--- src/rtl/registro_tabuleiro.sv ---
// Tic-tac-toe board register: decodes a binary move, validates it,
// stores it per player, flags win/draw and blinks the last move.
module registro_tabuleiro #(
   parameter int PISCA_CICLOS = 25000000
) (
   input  logic       clock,
   input  logic       reset,
   input  logic       limpa,
   input  logic       jogada_valida,
   input  logic [3:0] posicao,
   input  logic       jogador,
   output logic [8:0] tab_x,
   output logic [8:0] tab_o,
   output logic       aceita,
   output logic       erro,
   output logic [1:0] codigo_erro,
   output logic [1:0] vencedor,
   output logic       empate,
   output logic [8:0] led_ultima
);

   localparam int CW = $clog2(PISCA_CICLOS + 1);
   localparam logic [CW-1:0] CMAX = CW'(PISCA_CICLOS - 1);

   logic [8:0]    onehot;
   logic          cod_ok;
   logic          ganha_x;
   logic          ganha_o;
   logic          cheio;
   logic          fim;
   logic          ocupado;
   logic          aceitar;
   logic [8:0]    ultima;
   logic [CW-1:0] cnt;
   logic          fase;

   function automatic logic linha(input logic [8:0] t);
      return (t[0] & t[1] & t[2]) | (t[3] & t[4] & t[5]) |
             (t[6] & t[7] & t[8]) | (t[0] & t[3] & t[6]) |
             (t[1] & t[4] & t[7]) | (t[2] & t[5] & t[8]) |
             (t[0] & t[4] & t[8]) | (t[2] & t[4] & t[6]);
   endfunction

   always_comb begin
      onehot = '0;
      cod_ok = 1'b0;
      if (posicao >= 4'd1 && posicao <= 4'd9) begin
         cod_ok = 1'b1;
         onehot = 9'd1 << (posicao - 4'd1);
      end
   end

   assign ganha_x = linha(tab_x);
   assign ganha_o = linha(tab_o);
   assign cheio   = (tab_x | tab_o) == 9'h1FF;
   assign fim     = ganha_x | ganha_o | cheio;
   assign ocupado = |(onehot & (tab_x | tab_o));
   assign aceitar = ~limpa & jogada_valida & cod_ok & ~fim & ~ocupado;

   always_ff @(posedge clock or negedge reset) begin
      if (!reset) begin
         tab_x       <= '0;
         tab_o       <= '0;
         aceita      <= 1'b0;
         erro        <= 1'b0;
         codigo_erro <= 2'b00;
         vencedor    <= 2'b00;
         empate      <= 1'b0;
         ultima      <= '0;
      end else if (limpa) begin
         tab_x       <= '0;
         tab_o       <= '0;
         aceita      <= 1'b0;
         erro        <= 1'b0;
         codigo_erro <= 2'b00;
         vencedor    <= 2'b00;
         empate      <= 1'b0;
         ultima      <= '0;
      end else begin
         aceita <= 1'b0;
         erro   <= 1'b0;
         if (jogada_valida) begin
            if (!cod_ok) begin
               erro        <= 1'b1;
               codigo_erro <= 2'b01;
            end else if (fim) begin
               erro        <= 1'b1;
               codigo_erro <= 2'b11;
            end else if (ocupado) begin
               erro        <= 1'b1;
               codigo_erro <= 2'b10;
            end else begin
               aceita      <= 1'b1;
               codigo_erro <= 2'b00;
               ultima      <= onehot;
               if (jogador) tab_x <= tab_x | onehot;
               else         tab_o <= tab_o | onehot;
            end
         end
         // X wins ties on the unreachable double-win board
         if (ganha_x)      vencedor <= 2'b01;
         else if (ganha_o) vencedor <= 2'b10;
         else              vencedor <= 2'b00;
         empate <= cheio & ~ganha_x & ~ganha_o;
      end
   end

   always_ff @(posedge clock or negedge reset) begin
      if (!reset) begin
         cnt  <= '0;
         fase <= 1'b1;
      end else if (limpa || aceitar) begin
         cnt  <= '0;
         fase <= 1'b1;
      end else if (ultima == '0) begin
         cnt <= '0;
      end else if (cnt == CMAX) begin
         cnt  <= '0;
         fase <= ~fase;
      end else begin
         cnt <= cnt + 1'b1;
      end
   end

   assign led_ultima = fase ? ultima : '0;

endmodule
--- config.mk ---
export PLATFORM = ihp-sg13g2
export DESIGN_NAME = registro_tabuleiro
export DESIGN_NICKNAME = d
export VERILOG_FILES = /design/src/rtl/registro_tabuleiro.sv
export SDC_FILE = /design/constraint.sdc
export NUM_CORES = 1
export LEC_CHECK = 0
export BUFFER_PORTS_ARGS = -buffer_cell sg13g2_buf_2
export CAP_MARGIN = 20
export CORE_ASPECT_RATIO = 0.6
export CORE_MARGIN = 18
export CORE_UTILIZATION = 50
export CTS_BUF_LIST = sg13g2_buf_16
export DETAILED_ROUTE_END_ITERATION = 8
export GPL_TIMING_DRIVEN = 1
export HOLD_SLACK_MARGIN = 0.06
export PLACE_DENSITY_LB_ADDON = 0.2
export SETUP_SLACK_MARGIN = 0.2
export SYNTH_ARGS = -nofsm -noshare
export SYNTH_HDL_FRONTEND = slang
export SYNTH_SLANG_ARGS = --single-unit
--- constraint.sdc ---
create_clock -name clock -period 1.5 [get_ports clock]
set_input_delay 0.3 -clock clock [delete_from_list [all_inputs] [get_ports clock]]
set_output_delay 0.3 -clock clock [all_outputs]
set_load 0.01 [all_outputs]
Yosys cells after proc, flatten, opt, wreduce, memory -nomap -nowiden
Index checks and enable logic that the tools add are counted.
{"block": "op_classes", "muxes": 45, "reduce_logical": 12, "n_addsub": 2, "eq_ne": 6, "n_lt_le_gt_ge": 2, "shifts": 1, "n_bitwise": 64}
{"op": "$mux W9", "n": 19}
{"op": "$mux W25", "n": 3}
{"op": "$and A1 B1 Y1", "n": 38}
{"op": "$or A9 B9 Y9", "n": 3}
{"op": "$add A25 B1 Y25 const B", "n": 1}
{"op": "$eq A25 B25 Y1 const B", "n": 1}
{"op": "$mux W2", "n": 8}
{"op": "$or A1 B1 Y1", "n": 16}
{"op": "$mux W1", "n": 15}
{"op": "$reduce_and A5 Y1", "n": 2}
{"op": "$and A9 B9 Y9", "n": 1}
{"op": "$eq A9 B9 Y1 const B", "n": 1}
{"op": "$logic_not A9 Y1", "n": 1}
{"op": "$reduce_or A9 Y1", "n": 1}
{"op": "$shl A1 B4 Y9 const A", "n": 1}
{"op": "$ne A2 B2 Y1 const B", "n": 4}
{"op": "$reduce_bool A2 Y1", "n": 4}
{"op": "$not A1 Y1", "n": 6}
{"op": "$ge A4 B1 Y1 const B", "n": 1}
{"op": "$le A4 B4 Y1 const B", "n": 1}
{"op": "$reduce_and A4 Y1", "n": 1}
{"op": "$sub A4 B1 Y4 const B", "n": 1}
{"op": "$reduce_and A2 Y1", "n": 1}
{"op": "$logic_and A1 B1 Y1", "n": 1}
{"op": "$logic_or A1 B1 Y1", "n": 1}
{"block": "totals", "out_inout_bits": 34, "word_cells": 142, "inputBits": 9, "regBits": 60}

Logic depth before layout (Yosys ltp)
Gate-level depths: netlist of run 1.
{"block": "logic_depth", "depth_word": 17, "mapped_depth": 9, "depth_no_buf": 6}

Worst setup path after synthesis of run 1
OpenSTA, ideal clock, no wires.
{"block": "synth_path", "kind": "input to register", "start": "input port posicao[3]", "end": "register cnt[10]", "slack_ns": -0.011, "stages": 9, "n_path_buf": 3, "t_required_ns": 1.380, "setup_time_ns": 0.120, "arrival_ns": 1.391, "cell_sequence": "buf_4 nand2b_2 nor2_1 a221oi_1 nand4_1 buf_2 o21ai_1 buf_2 nor2_1"}
{"block": "synth_via", "elab_chain_cells": 9, "elab_cells_between_ends": 15, "classes_between": "1 x add/sub; 2 x order compare; 1 x shift; 3 x mux; 5 x bitwise; 3 x reduce/logical"}
{"item": "start, declared", "line_no": "10", "text": "input logic [3:0] posicao,"}
{"item": "$sub A4 B1 Y4, or another cell as far along", "line_no": "49", "text": "onehot = 9'd1 << (posicao - 4'd1);"}
{"item": "$shl A1 B4 Y9 or $logic_and A1 B1 Y1 (tied branches)", "line_no": "49, 47"}
{"item": "$mux W9", "line_no": "47", "text": "if (posicao >= 4'd1 && posicao <= 4'd9) begin"}
{"item": "$and A9 B9 Y9", "line_no": "57", "text": "assign ocupado = |(onehot & (tab_x | tab_o));"}
{"item": "$reduce_or A9 Y1", "line_no": "57"}
{"item": "$not A1 Y1", "line_no": "58", "text": "assign aceitar = ~limpa & jogada_valida & cod_ok & ~fim & ~ocupado;"}
{"item": "$and A1 B1 Y1 (*)", "line_no": "58"}
{"item": "$logic_or A1 B1 Y1 (*)", "line_no": "112", "text": "end else if (limpa || aceitar) begin"}
{"item": "$mux W25 (*)", "line_no": "112"}
{"item": "end signal, assigned", "line_no": "121", "text": "cnt <= cnt + 1'b1;"}
{"item": "end, declared", "line_no": "34", "text": "logic [CW-1:0] cnt;"}
Mark *: on every way between the ends. The rest lies on a longest branch, timed or not.
A chain may end at the register's enable or synchronous reset.

Worst setup path in the final report of run 1
{"block": "layout_path", "start": "register tab_x[2]", "end": "register cnt[9]"}
{"block": "layout_via", "elab_chain_cells": 15, "elab_cells_between_ends": 24, "classes_between": "1 x eq/ne; 1 x mux; 20 x bitwise; 2 x reduce/logical"}
{"item": "start, declared", "line_no": "12", "text": "output logic [8:0] tab_x,"}
{"item": "start signal, assigned", "line_no": "96", "text": "if (jogador) tab_x <= tab_x | onehot;"}
{"item": "$and A1 B1 Y1", "line_no": "38", "text": "return (t[0] & t[1] & t[2]) | (t[3] & t[4] & t[5]) |"}
{"item": "$or A1 B1 Y1 (2 in a row)", "line_no": "38"}
{"item": "$or A1 B1 Y1 (2 in a row)", "line_no": "39", "text": "(t[6] & t[7] & t[8]) | (t[0] & t[3] & t[6]) |"}
{"item": "$or A1 B1 Y1 (2 in a row)", "line_no": "40", "text": "(t[1] & t[4] & t[7]) | (t[2] & t[5] & t[8]) |"}
{"item": "$or A1 B1 Y1", "line_no": "41", "text": "(t[0] & t[4] & t[8]) | (t[2] & t[4] & t[6]);"}
{"item": "$or A1 B1 Y1 (2 in a row)", "line_no": "56", "text": "assign fim = ganha_x | ganha_o | cheio;"}
{"item": "$not A1 Y1", "line_no": "58"}
{"item": "$and A1 B1 Y1", "line_no": "58"}
{"item": "$and A1 B1 Y1 (*)", "line_no": "58"}
{"item": "$logic_or A1 B1 Y1 (*)", "line_no": "112"}
{"item": "$mux W25 (*)", "line_no": "112"}
Marks and branches as above.

==> flow_summary.toml, run 1 <==
[global_routing]
grt_start_max_net_pins = 17
globalRoute.totalOverflow = 0
grt_pass1_vias = 3234
gr-usage-all-layers_pct = 9.16
antenna_found_initial = 0
grt_pass1_wl_mm = 21.4

[worst_setup_path]
critical_path_arrival_ns = 1.56
crit_chain = "a22oi_1 > nor2_1 > or4_1 > or4_1 > buf_1 > o21ai_1 > buf_4 > nor2_2"
r2r.worst_path.cells = 8
largest_fanout_of_any_net_on_the_critical_path = 8
critPathLaunchType = "flip-flop"
timing_worst_setup_path_type = "flip-flop to flip-flop"
worstSetupEndpointType = "flip-flop"
timing.critical_path.slowest_stage_cell = "sg13g2_or4_1"
slowest_delay_ns = 0.30
required_ns = 1.60
worst_path_most_repeated_cell = "sg13g2_or4_1"

[place]
buffer_ports.inserted = 42
dp_worst_setup_slack_ns = -0.0484
place_congestion = 0.524
dp_hpwl_mm = 9.04

[sta]
slew-limit-headroom_pct = 87.3
layout_worst_path_cycle_share_pct = 97.8
setup_viol_count_final = 0
rsz_0062_raised_after_global_routing = "yes"
final.setup.worst_slack_ns = 0.0329
fmax_ghz = 0.682
tightest_slew_ns = 0.318
finalClockSkew_ns = 0.0203
final.setup.tns_ns = 0
timing.final.max_slew_violations = 0
timing.final.hold_violations = 0
fanout_violations = 1
final_period_minus_worst_setup_slack_ns = 1.47
finalHoldWorstSlack_ns = 0.285

[final_layout]
synthToLayoutAreaGrowth_pct = 41.9
final_layout_size_suffix_gt1_share_pct = 30.4
fin_util_pct = 74.3
finalNetCount = 501
nFillCells = 475
diodes = 0

[synth]
synth-seq-cells = 60
post_synth_inst_count = 351
synth.net_count = 360
syn_avg_cell_area_sq_um = 16.3
sequential_share_of_the_synthesized_area_pct = 51.3
mapped_cell_area_sq_um = 5730
synth-warning-count = 1
netlist-cell-type-count = 31

[pwr]
powerDensity_nw_per_um2 = 579
vdd_ir_drop_max_uv = 6090
static-leakage-power_nw = 238

[clocking]
cts.root.buffer_cell = "sg13g2_buf_16"
clk-insertion-delay-late_ns = 0.22
htree_levels = 4
clkSinkCount = 60
number_of_buffers_inserted_during_clock_tree_synthesis = 17
cts_tree = "built"
max-clock-path-buffers = 2
clkSlewWorstSetupHoldPaths_ns = 0.02

[die]
die_area_sq_um = 20700
start_util_pct = 52.4
core_region_area_sq_um = 10900
row_count = 21
chipHeight_um = 119
die_width_um = 174
tap-cell-count = 0
ioPinCount = 43

[drt]
route.detailed.drc = 0
routed-via-count = 3103
drt_iter0_markers = 172
detail_route.wirelength_mm = 13.6
post_drt_via_cell_ratio = 6.16
wl_metal4_um = 554
detail_route.first_pass.iterations = 4
route.antenna.remaining_nets = 0
wl_per_cell_um = 27.0
drt-metal2-wl_mm = 6.66
wl_metal3_mm = 6.38

[run]
maxCapViolCount = 0

[run_status]
status = "complete, but fails checks"
failed_checks = "max-fanout violations"

[worst_hold_path]
hold_path_depth = 3
min-delay-path-class = "primary input to flip-flop"
## critical path, delay by kind of cell (launching register included)
| kind | cells | cell delay (ns) |
|---|---|---|
| AND/OR/NAND/NOR | 4 | 0.65 |
| flip-flops | 1 | 0.20 |
| buffers and inverters | 2 | 0.27 |
| AO/OA/AOI/OAI | 2 | 0.23 |
## final timing paths
check | start | to | slack (ns)
max in group asynchronous | reset | tab_o[5]$_DFFE_PN0P_ | 0.70
hold reg to reg | codigo_erro[1]$_DFFE_PN0P_ | codigo_erro[1]$_DFFE_PN0P_ | 0.29
setup reg to reg | tab_x[2]$_DFFE_PN0P_ | cnt[9]$_DFF_PN0_ | 0.03
hold / removal | jogada_valida | erro$_DFF_PN0_ | 0.28
setup / recovery | tab_x[2]$_DFFE_PN0P_ | cnt[9]$_DFF_PN0_ | 0.03
min in group asynchronous | reset | cnt[2]$_DFF_PN0_ | 0.31
## cells by family (layout without fill, tap and decap cells)
family          after synthesis  in the layout  synth area share [%]
mux                           2              2                 0.633
simple gates                181            181                  29.4
xor+xnor                     25             25                  6.33
compound gates               45             45                  7.59
buf+inv                      38            191                  4.72
flops                        60             60                  51.3
## cell usage in the layout (no fill, tap or decap), types with 10 or more instances in the layout
| cell type | n |
|---|---|
| sg13g2_buf_1 | 73 |
| sg13g2_buf_2 | 53 |
| sg13g2_dfrbpq_1 | 41 |
| sg13g2_inv_1 | 32 |
| sg13g2_nor2_1 | 23 |
| sg13g2_nand2_1 | 20 |
| sg13g2_nor4_2 | 19 |
| sg13g2_buf_16 | 19 |
| sg13g2_dfrbpq_2 | 19 |
| sg13g2_o21ai_1 | 18 |
| sg13g2_nand4_1 | 17 |
| sg13g2_nand2b_1 | 16 |
| sg13g2_nor2b_1 | 16 |
| sg13g2_xnor2_1 | 15 |
| sg13g2_a21oi_1 | 15 |
| sg13g2_nor2_2 | 13 |
| sg13g2_nand3_1 | 13 |
| sg13g2_nor3_1 | 10 |
| sg13g2_nor3_2 | 10 |
| sg13g2_xor2_1 | 10 |
## report_power, final
group	switching (mW)	internal [mW]
clock network	0.636	1.66
logic	0.128	0.0902
registers	0.00671	2.19
total	0.771	3.94
## per-layer routing
metal	GRT usage, %	part of all wire [%]
Metal3	15.2	47
Metal4	0.428	4.1
Metal5	0	0
Metal2	21.9	49
## Yosys cell counts
master | number | area [sq um]
sg13g2_nand2b_2 | 1 | 14.5
sg13g2_buf_4 | 2 | 29.0
sg13g2_a22oi_1 | 8 | 86.8
sg13g2_nor3_2 | 1 | 16.3
sg13g2_xnor2_1 | 15 | 218
sg13g2_or4_1 | 3 | 43.5
sg13g2_nor2_1 | 36 | 261
sg13g2_inv_1 | 18 | 98.0
sg13g2_nor2b_1 | 16 | 145
sg13g2_a21oi_1 | 16 | 145
sg13g2_nand4_1 | 17 | 185
sg13g2_xor2_1 | 10 | 145
sg13g2_a221oi_1 | 1 | 14.5
sg13g2_and2_1 | 1 | 9.07
sg13g2_dfrbpq_1 | 60 | 2940
sg13g2_a21o_1 | 2 | 25.4
sg13g2_or3_1 | 1 | 12.7
sg13g2_nand3b_1 | 1 | 12.7
sg13g2_nand2_2 | 1 | 10.9
sg13g2_buf_2 | 7 | 63.5
sg13g2_nor4_2 | 1 | 21.8
sg13g2_nand2_1 | 22 | 160
sg13g2_mux2_1 | 2 | 36.3
sg13g2_nand2b_1 | 16 | 145
sg13g2_nor3_1 | 19 | 172
sg13g2_and4_1 | 4 | 58.1
sg13g2_buf_1 | 11 | 79.8
sg13g2_o21ai_1 | 18 | 163
sg13g2_nand3_1 | 13 | 118
sg13g2_or2_1 | 3 | 27.2
sg13g2_nor4_1 | 25 | 272
## registers in the layout, summed over array words and instances (netlist names)
| register | flops |
|---|---|
| cnt | 25 |
| tab_o | 9 |
| tab_x | 9 |
| ultima | 9 |
| codigo_erro | 2 |
| vencedor | 2 |
| aceita | 1 |
| empate | 1 |
| erro | 1 |
| fase | 1 |
## per-stage QoR
stage | cell area, sq um | cells | total power, mW
4_1_cts | 7900 | 496 | 4.70
6_report | 8130 | 504 | 4.71
3_3_place_gp | 6490 | 432 | 2.37
3_5_place_dp | 6490 | 432 | 2.38
2_1_floorplan | 5900 | 351 | 2.30
5_1_grt | 8130 | 504 | 4.81
## cell type report
| cell class | count | area (sq um) | area share, % |
|---|---|---|---|
| clock inverters | 14 | 76.2 | 0.937 |
| multi-input cells | 253 | 2840 | 35.0 |
| inverters | 18 | 98.0 | 1.21 |
| repair buffers | 142 | 1370 | 16.8 |
| flip-flops and latches | 60 | 2970 | 36.6 |
| clock buffers | 17 | 771 | 9.48 |
## timing repair
item / 4_1_cts / 5_1_grt
setup endpoints to repair: 56 / 57
pin swaps: 45 / 25
resized for setup: 55 / 21
endpoints found under the hold margin: 0 / 0
hold buffers: 0 / 0
setup buffers: 33 / 8
(Power assumes the default switching activity.)
==> inputs of run 2 (changes only) <==
--- a/config.mk
+++ b/config.mk
@@ -5,8 +5,7 @@
 export SDC_FILE = /design/constraint.sdc
 export NUM_CORES = 1
 export LEC_CHECK = 0
-export BUFFER_PORTS_ARGS = -buffer_cell sg13g2_buf_2
-export CAP_MARGIN = 20
+export BUFFER_PORTS_ARGS = -buffer_cell sg13g2_buf_4
 export CORE_ASPECT_RATIO = 0.6
 export CORE_MARGIN = 18
 export CORE_UTILIZATION = 50
==> flow_summary.toml, run 2 (synthesis results as in run 1) <==
[final_layout]
final_layout_size_suffix_gt1_share_pct = 30.7
regMostFlops = "cnt"
largest_register_ffs = 25
fin_util_pct = 75.2
multiInputGateArea_sq_um = 2820
final_common_cell = "sg13g2_buf_1"
sequential_cell_area_sq_um = 2970
finalNetCount = 491
top_library_cells_by_usage_in_the_layout_fill_and_taps_aside = "sg13g2_buf_1 (63), sg13g2_buf_4 (46), sg13g2_dfrbpq_1 (44)"
nFillCells = 449
diodes = 0
final_design_area_no_fill_sq_um = 8220
synthToLayoutAreaGrowth_pct = 43.4

[die]
die_area_sq_um = 20700
chipHeight_um = 119
die_width_um = 174
tap-cell-count = 0
row_count = 21
ioPinCount = 43
core_region_area_sq_um = 10900
start_util_pct = 52.4

[place]
place_congestion = 0.517
buffer_ports.inserted = 42
dpl-instance-area_sq_um = 6680
dp_hpwl_mm = 9.34

[drt]
detail_route.first_pass.iterations = 4
detail_route.wirelength_mm = 13.5
post_drt_via_cell_ratio = 6.19
wl_per_cell_um = 27.2
drt_iter0_markers = 289
routed-via-count = 3063
route.detailed.drc = 0
route.antenna.remaining_nets = 0

[clocking]
clkSinkCount = 60
number_of_buffers_inserted_during_clock_tree_synthesis = 17
htree_levels = 4
cts.root.buffer_cell = "sg13g2_buf_16"
count_of_hold_fix_buffers_inserted_at_cts = 0
max-clock-path-buffers = 2
clk-insertion-delay-late_ns = 0.21
cts_tree = "built"
clkSlewWorstSetupHoldPaths_ns = 0.02

[global_routing]
antenna_found_initial = 0
grt_pass1_vias = 3221
grt_use_metal3_pct = 15.4
grt_start_max_net_pins = 17
grt_pass1_wl_mm = 20.9
globalRoute.totalOverflow = 0
top_usage_layer = "Metal2"
metal2_usage_pct = 20.4
gr-usage-all-layers_pct = 8.87
grt_util_metal4_pct = 0.338

[worst_setup_path]
rrSetupSlack_ns = 0.06
regToRegEndpoint = "cnt[20]$_DFF_PN0_"
worstSetupEndpointType = "flip-flop"
timing.critical_path.slowest_stage_cell = "sg13g2_or4_1"
worst_reg2reg_path_startpoint = "tab_x[6]$_DFFE_PN0P_"
slowest_delay_ns = 0.31
crit_chain = "a22oi_1 > nor2_1 > or4_1 > or4_1 > buf_2 > nor2_2 > buf_8 > nor4_2"
path_delay_family = "simple AND/OR/NAND/NOR gates"
largest_fanout_of_any_net_on_the_critical_path = 8
worst_path_most_repeated_cell = "sg13g2_or4_1"
required_ns = 1.59
critPathLaunchType = "flip-flop"
r2r.worst_path.cells = 8
timing_worst_setup_path_type = "flip-flop to flip-flop"
cp.depth = 8
worst-path-buf-inv = 2
critical_path_arrival_ns = 1.53

[sta]
fanout_violations = 1
finalClockSkew_ns = 0.00521
timing.final.max_slew_violations = 0
setup_viol_count_final = 0
rsz_0062_raised_after_global_routing = "yes"
fmax_ghz = 0.693
slew-limit-headroom_pct = 86.3
tightest_slew_ns = 0.342
final_period_minus_worst_setup_slack_ns = 1.44
timing.final.hold_violations = 0
finalHoldWorstSlack_ns = 0.273
layout_worst_path_cycle_share_pct = 96.1

[pwr]
vdd_ir_drop_max_uv = 11500
totalPowerFinal_mw = 4.71
powerDensity_nw_per_um2 = 574
static-leakage-power_nw = 243

[worst_hold_path]
hold_path_depth = 3
hold-path-endpoint = "erro$_DFF_PN0_"
hold_start = "jogada_valida"
min-delay-path-class = "primary input to flip-flop"

[run]
maxCapViolCount = 0

[run_status]
failed_checks = "max-fanout violations"
status = "complete, but fails checks"
## run 2: cell count changes in the layout (fill, tap and decap cells not counted), sizes merged
cell and change:
buf -10, inv +1
## run 2: repair_timing
item	4_1_cts	5_1_grt
gates cloned	0	0
pin swaps	31	33
resized for setup	35	37
endpoints found under the setup margin	56	58
setup buffers	25	10
## run 2: area by class of cell
class                           count  area share (%)
Multi-Input combinational cell    253            34.3
Clock buffer                       17            9.38
Sequential cell                    60            36.1
Inverter                           18            1.19
Timing Repair Buffer              132            18.0
Clock inverter                     15           0.993
## run 2: worst reg2reg max path: cells and delay by family (launching register included)
kind	cells	stage delay, ns
compound gates	1	0.09
buf+inv	2	0.23
flops	1	0.22
simple gates	5	0.79
## run 2: worst max-delay path by stage
stage               slack (ns)                     to                 start
floorplan                  0.1       cnt[4]$_DFF_PN0_            posicao[3]
global placement         -0.02   tab_x[7]$_DFFE_PN0P_            posicao[2]
detailed placement       -0.07  ultima[2]$_DFFE_PN0P_            posicao[2]
CTS                       0.12  ultima[6]$_DFFE_PN0P_  tab_x[8]$_DFFE_PN0P_
global route             -0.04   tab_x[2]$_DFFE_PN0P_  tab_o[8]$_DFFE_PN0P_
finish                    0.06      cnt[20]$_DFF_PN0_  tab_x[6]$_DFFE_PN0P_
## run 2: power by group
group	switching, mW	internal (mW)
clock	0.636	1.66
sequential	0.00770	2.19
combinational	0.127	0.0958
## run 2: per-stage QoR
step,instances,TNS (ns),setup slack (ns)
3_3_place_gp,428,-0.0373,-0.0154
3_5_place_dp,428,-1.24,-0.0687
6_report,495,0,0.0579
5_1_grt,495,-0.354,-0.0434
4_1_cts,485,0,0.123
2_1_floorplan,351,0,0.0973
## run 2: routing by layer
layer	routed length, um	part of all wire [%]	vias to the layer above
Metal2	6380	47	1402
Metal3	6470	48	100
Metal4	586	4.3	4
Metal1	-	-	1557
Metal5	52	0.39	-
==> inputs of run 3 (changes only) <==
--- a/config.mk
+++ b/config.mk
@@ -8,7 +8,7 @@
 export BUFFER_PORTS_ARGS = -buffer_cell sg13g2_buf_4
 export CORE_ASPECT_RATIO = 0.6
 export CORE_MARGIN = 18
-export CORE_UTILIZATION = 50
+export CORE_UTILIZATION = 40
 export CTS_BUF_LIST = sg13g2_buf_16
 export DETAILED_ROUTE_END_ITERATION = 8
 export GPL_TIMING_DRIVEN = 1
==> flow_summary.toml, run 3 (synthesis results as in run 1) <==
[run_status]
status = "complete, but fails checks"
failed_checks = "max-fanout violations"

[sta]
final_period_minus_worst_setup_slack_ns = 1.46
fanout_violations = 1
fmax_ghz = 0.683
timing.final.max_slew_violations = 0
slew-limit-headroom_pct = 84.7
setup_viol_count_final = 0
layout_worst_path_cycle_share_pct = 97.6
finalClockSkew_ns = 0.00632
timing.final.hold_violations = 0
tightest_slew_ns = 0.385
rsz_0062_raised_after_global_routing = "yes"

[clocking]
cts.root.buffer_cell = "sg13g2_buf_16"
htree_levels = 4
clkSlewWorstSetupHoldPaths_ns = 0.02
count_of_hold_fix_buffers_inserted_at_cts = 0
cts_tree = "built"
number_of_buffers_inserted_during_clock_tree_synthesis = 17
max-clock-path-buffers = 2
clkSinkCount = 60
clk-insertion-delay-late_ns = 0.21

[run]
maxCapViolCount = 0

[worst_setup_path]
r2r.worst_path.cells = 9
largest_fanout_of_any_net_on_the_critical_path = 5
worstSetupEndpointType = "flip-flop"
timing_worst_setup_path_type = "flip-flop to flip-flop"
required_ns = 1.58
critical_path_arrival_ns = 1.55
critPathLaunchType = "flip-flop"

[global_routing]
grt_start_max_net_pins = 17
gr-usage-all-layers_pct = 7.54
globalRoute.totalOverflow = 0
grt_pass1_vias = 3244
grt_pass1_wl_mm = 20.8
antenna_found_initial = 0

[pwr]
static-leakage-power_nw = 421
powerDensity_nw_per_um2 = 572
p_int_mw = 3.94
power.share.switching_pct = 16.2
power_frac_clock_pct = 48.7
vdd_ir_drop_max_uv = 11000
comb_power_share_pct = 4.7
total_switching_power_uw = 764
power.sequential.fraction_pct = 46.6

[die]
start_util_pct = 41.0
chipHeight_um = 129
die_area_sq_um = 24500
row_count = 24
tap-cell-count = 0
core_region_area_sq_um = 14000
ioPinCount = 43
die_width_um = 191

[place]
place_congestion = 0.501
dpl-instance-area_sq_um = 6780
buffer_ports.inserted = 42
dp_hpwl_mm = 9.67

[final_layout]
final_design_area_no_fill_sq_um = 8230
fin_util_pct = 58.9
sequential_cell_area_sq_um = 2970
finalNetCount = 493
synthToLayoutAreaGrowth_pct = 43.7
multiInputGateArea_sq_um = 2820
top_library_cells_by_usage_in_the_layout_fill_and_taps_aside = "sg13g2_buf_1 (69), sg13g2_buf_4 (48), sg13g2_dfrbpq_1 (41)"
nFillCells = 733
largest_register_ffs = 25
final_layout_size_suffix_gt1_share_pct = 30.4
final_common_cell = "sg13g2_buf_1"
diodes = 0
regMostFlops = "cnt"

[drt]
post_drt_via_cell_ratio = 6.04
routed-via-count = 3004
detail_route.first_pass.iterations = 4
detail_route.wirelength_mm = 13.2
drt_iter0_markers = 164
route.detailed.drc = 0
wl_per_cell_um = 26.5
route.antenna.remaining_nets = 0

[worst_hold_path]
min-delay-path-class = "primary input to flip-flop"
hold_path_depth = 2
run 3: final timing paths:
| check | startpoint | end | slack, ns |
|---|---|---|---|
| max | tab_x[2]$_DFFE_PN0P_ | tab_x[7]$_DFFE_PN0P_ | 0.04 |
| max reg2reg | tab_x[2]$_DFFE_PN0P_ | tab_x[7]$_DFFE_PN0P_ | 0.04 |
| min in group asynchronous | reset | cnt[13]$_DFF_PN0_ | 0.44 |
| max in group asynchronous | reset | tab_o[4]$_DFFE_PN0P_ | 0.77 |
| min reg2reg | cnt[0]$_DFF_PN0_ | cnt[0]$_DFF_PN0_ | 0.29 |
| min | limpa | cnt[24]$_DFF_PN0_ | 0.26 |
run 3: cell type report:
type	count	share of cell area [%]
inverter	18	1.19
sequential	60	36.1
clock inverter	15	0.992
timing repair buffer	134	18.1
clock buffer	17	9.37
multi-input combinational	253	34.2
run 3: timing repair:
action | in CTS | in global routing
pin swaps | 21 | 15
setup buffers | 12 | 14
setup endpoints to repair | 56 | 56
gates resized for setup | 37 | 34
hold endpoints to repair | 0 | 0
run 3: routing by layer:
metal	GRT usage (%)	wire (um)	part of all wire, %	vias up
Metal5	0	17	0.13	-
Metal1	-	-	-	1565
Metal2	17.0	6330	48	1387
Metal3	13.6	6630	50	48
Metal4	0	189	1.4	4
run 3: worst max-delay path: stages, from the launching register on:
cell and delay (ns):
sg13g2_dfrbpq_2 0.21, sg13g2_a22oi_1 0.09, sg13g2_nor2_1 0.05, sg13g2_or4_1 0.27, sg13g2_nor4_2 0.16, sg13g2_buf_2 0.15, sg13g2_buf_1 0.09, sg13g2_nand4_1 0.13
sg13g2_buf_2 0.12, sg13g2_a21oi_2 0.07
run 3: through the flow:
stage	instances	setup TNS, ns	hold WS (ns)	setup WS (ns)	power (mW)
after global routing	497	-0.589	0.256	-0.0619	4.82
after CTS	483	0	0.249	0.100	4.70
final	497	0	0.260	0.0355	4.71
after global placement	439	-0.518	0.289	-0.0713	2.39
after floorplan	351	0	0.282	0.0973	2.30
after detailed placement	439	-1.41	0.291	-0.0814	2.39
run 3: power by group through the flow:
stage | logic (mW) | registers [mW] | clock network [mW]
2_1_floorplan | 0.0874 | 2.21 | 0
3_3_place_gp | 0.182 | 2.21 | 0
3_5_place_dp | 0.184 | 2.21 | 0
4_1_cts | 0.192 | 2.19 | 2.31
5_1_grt | 0.239 | 2.19 | 2.39
6_report | 0.221 | 2.19 | 2.29
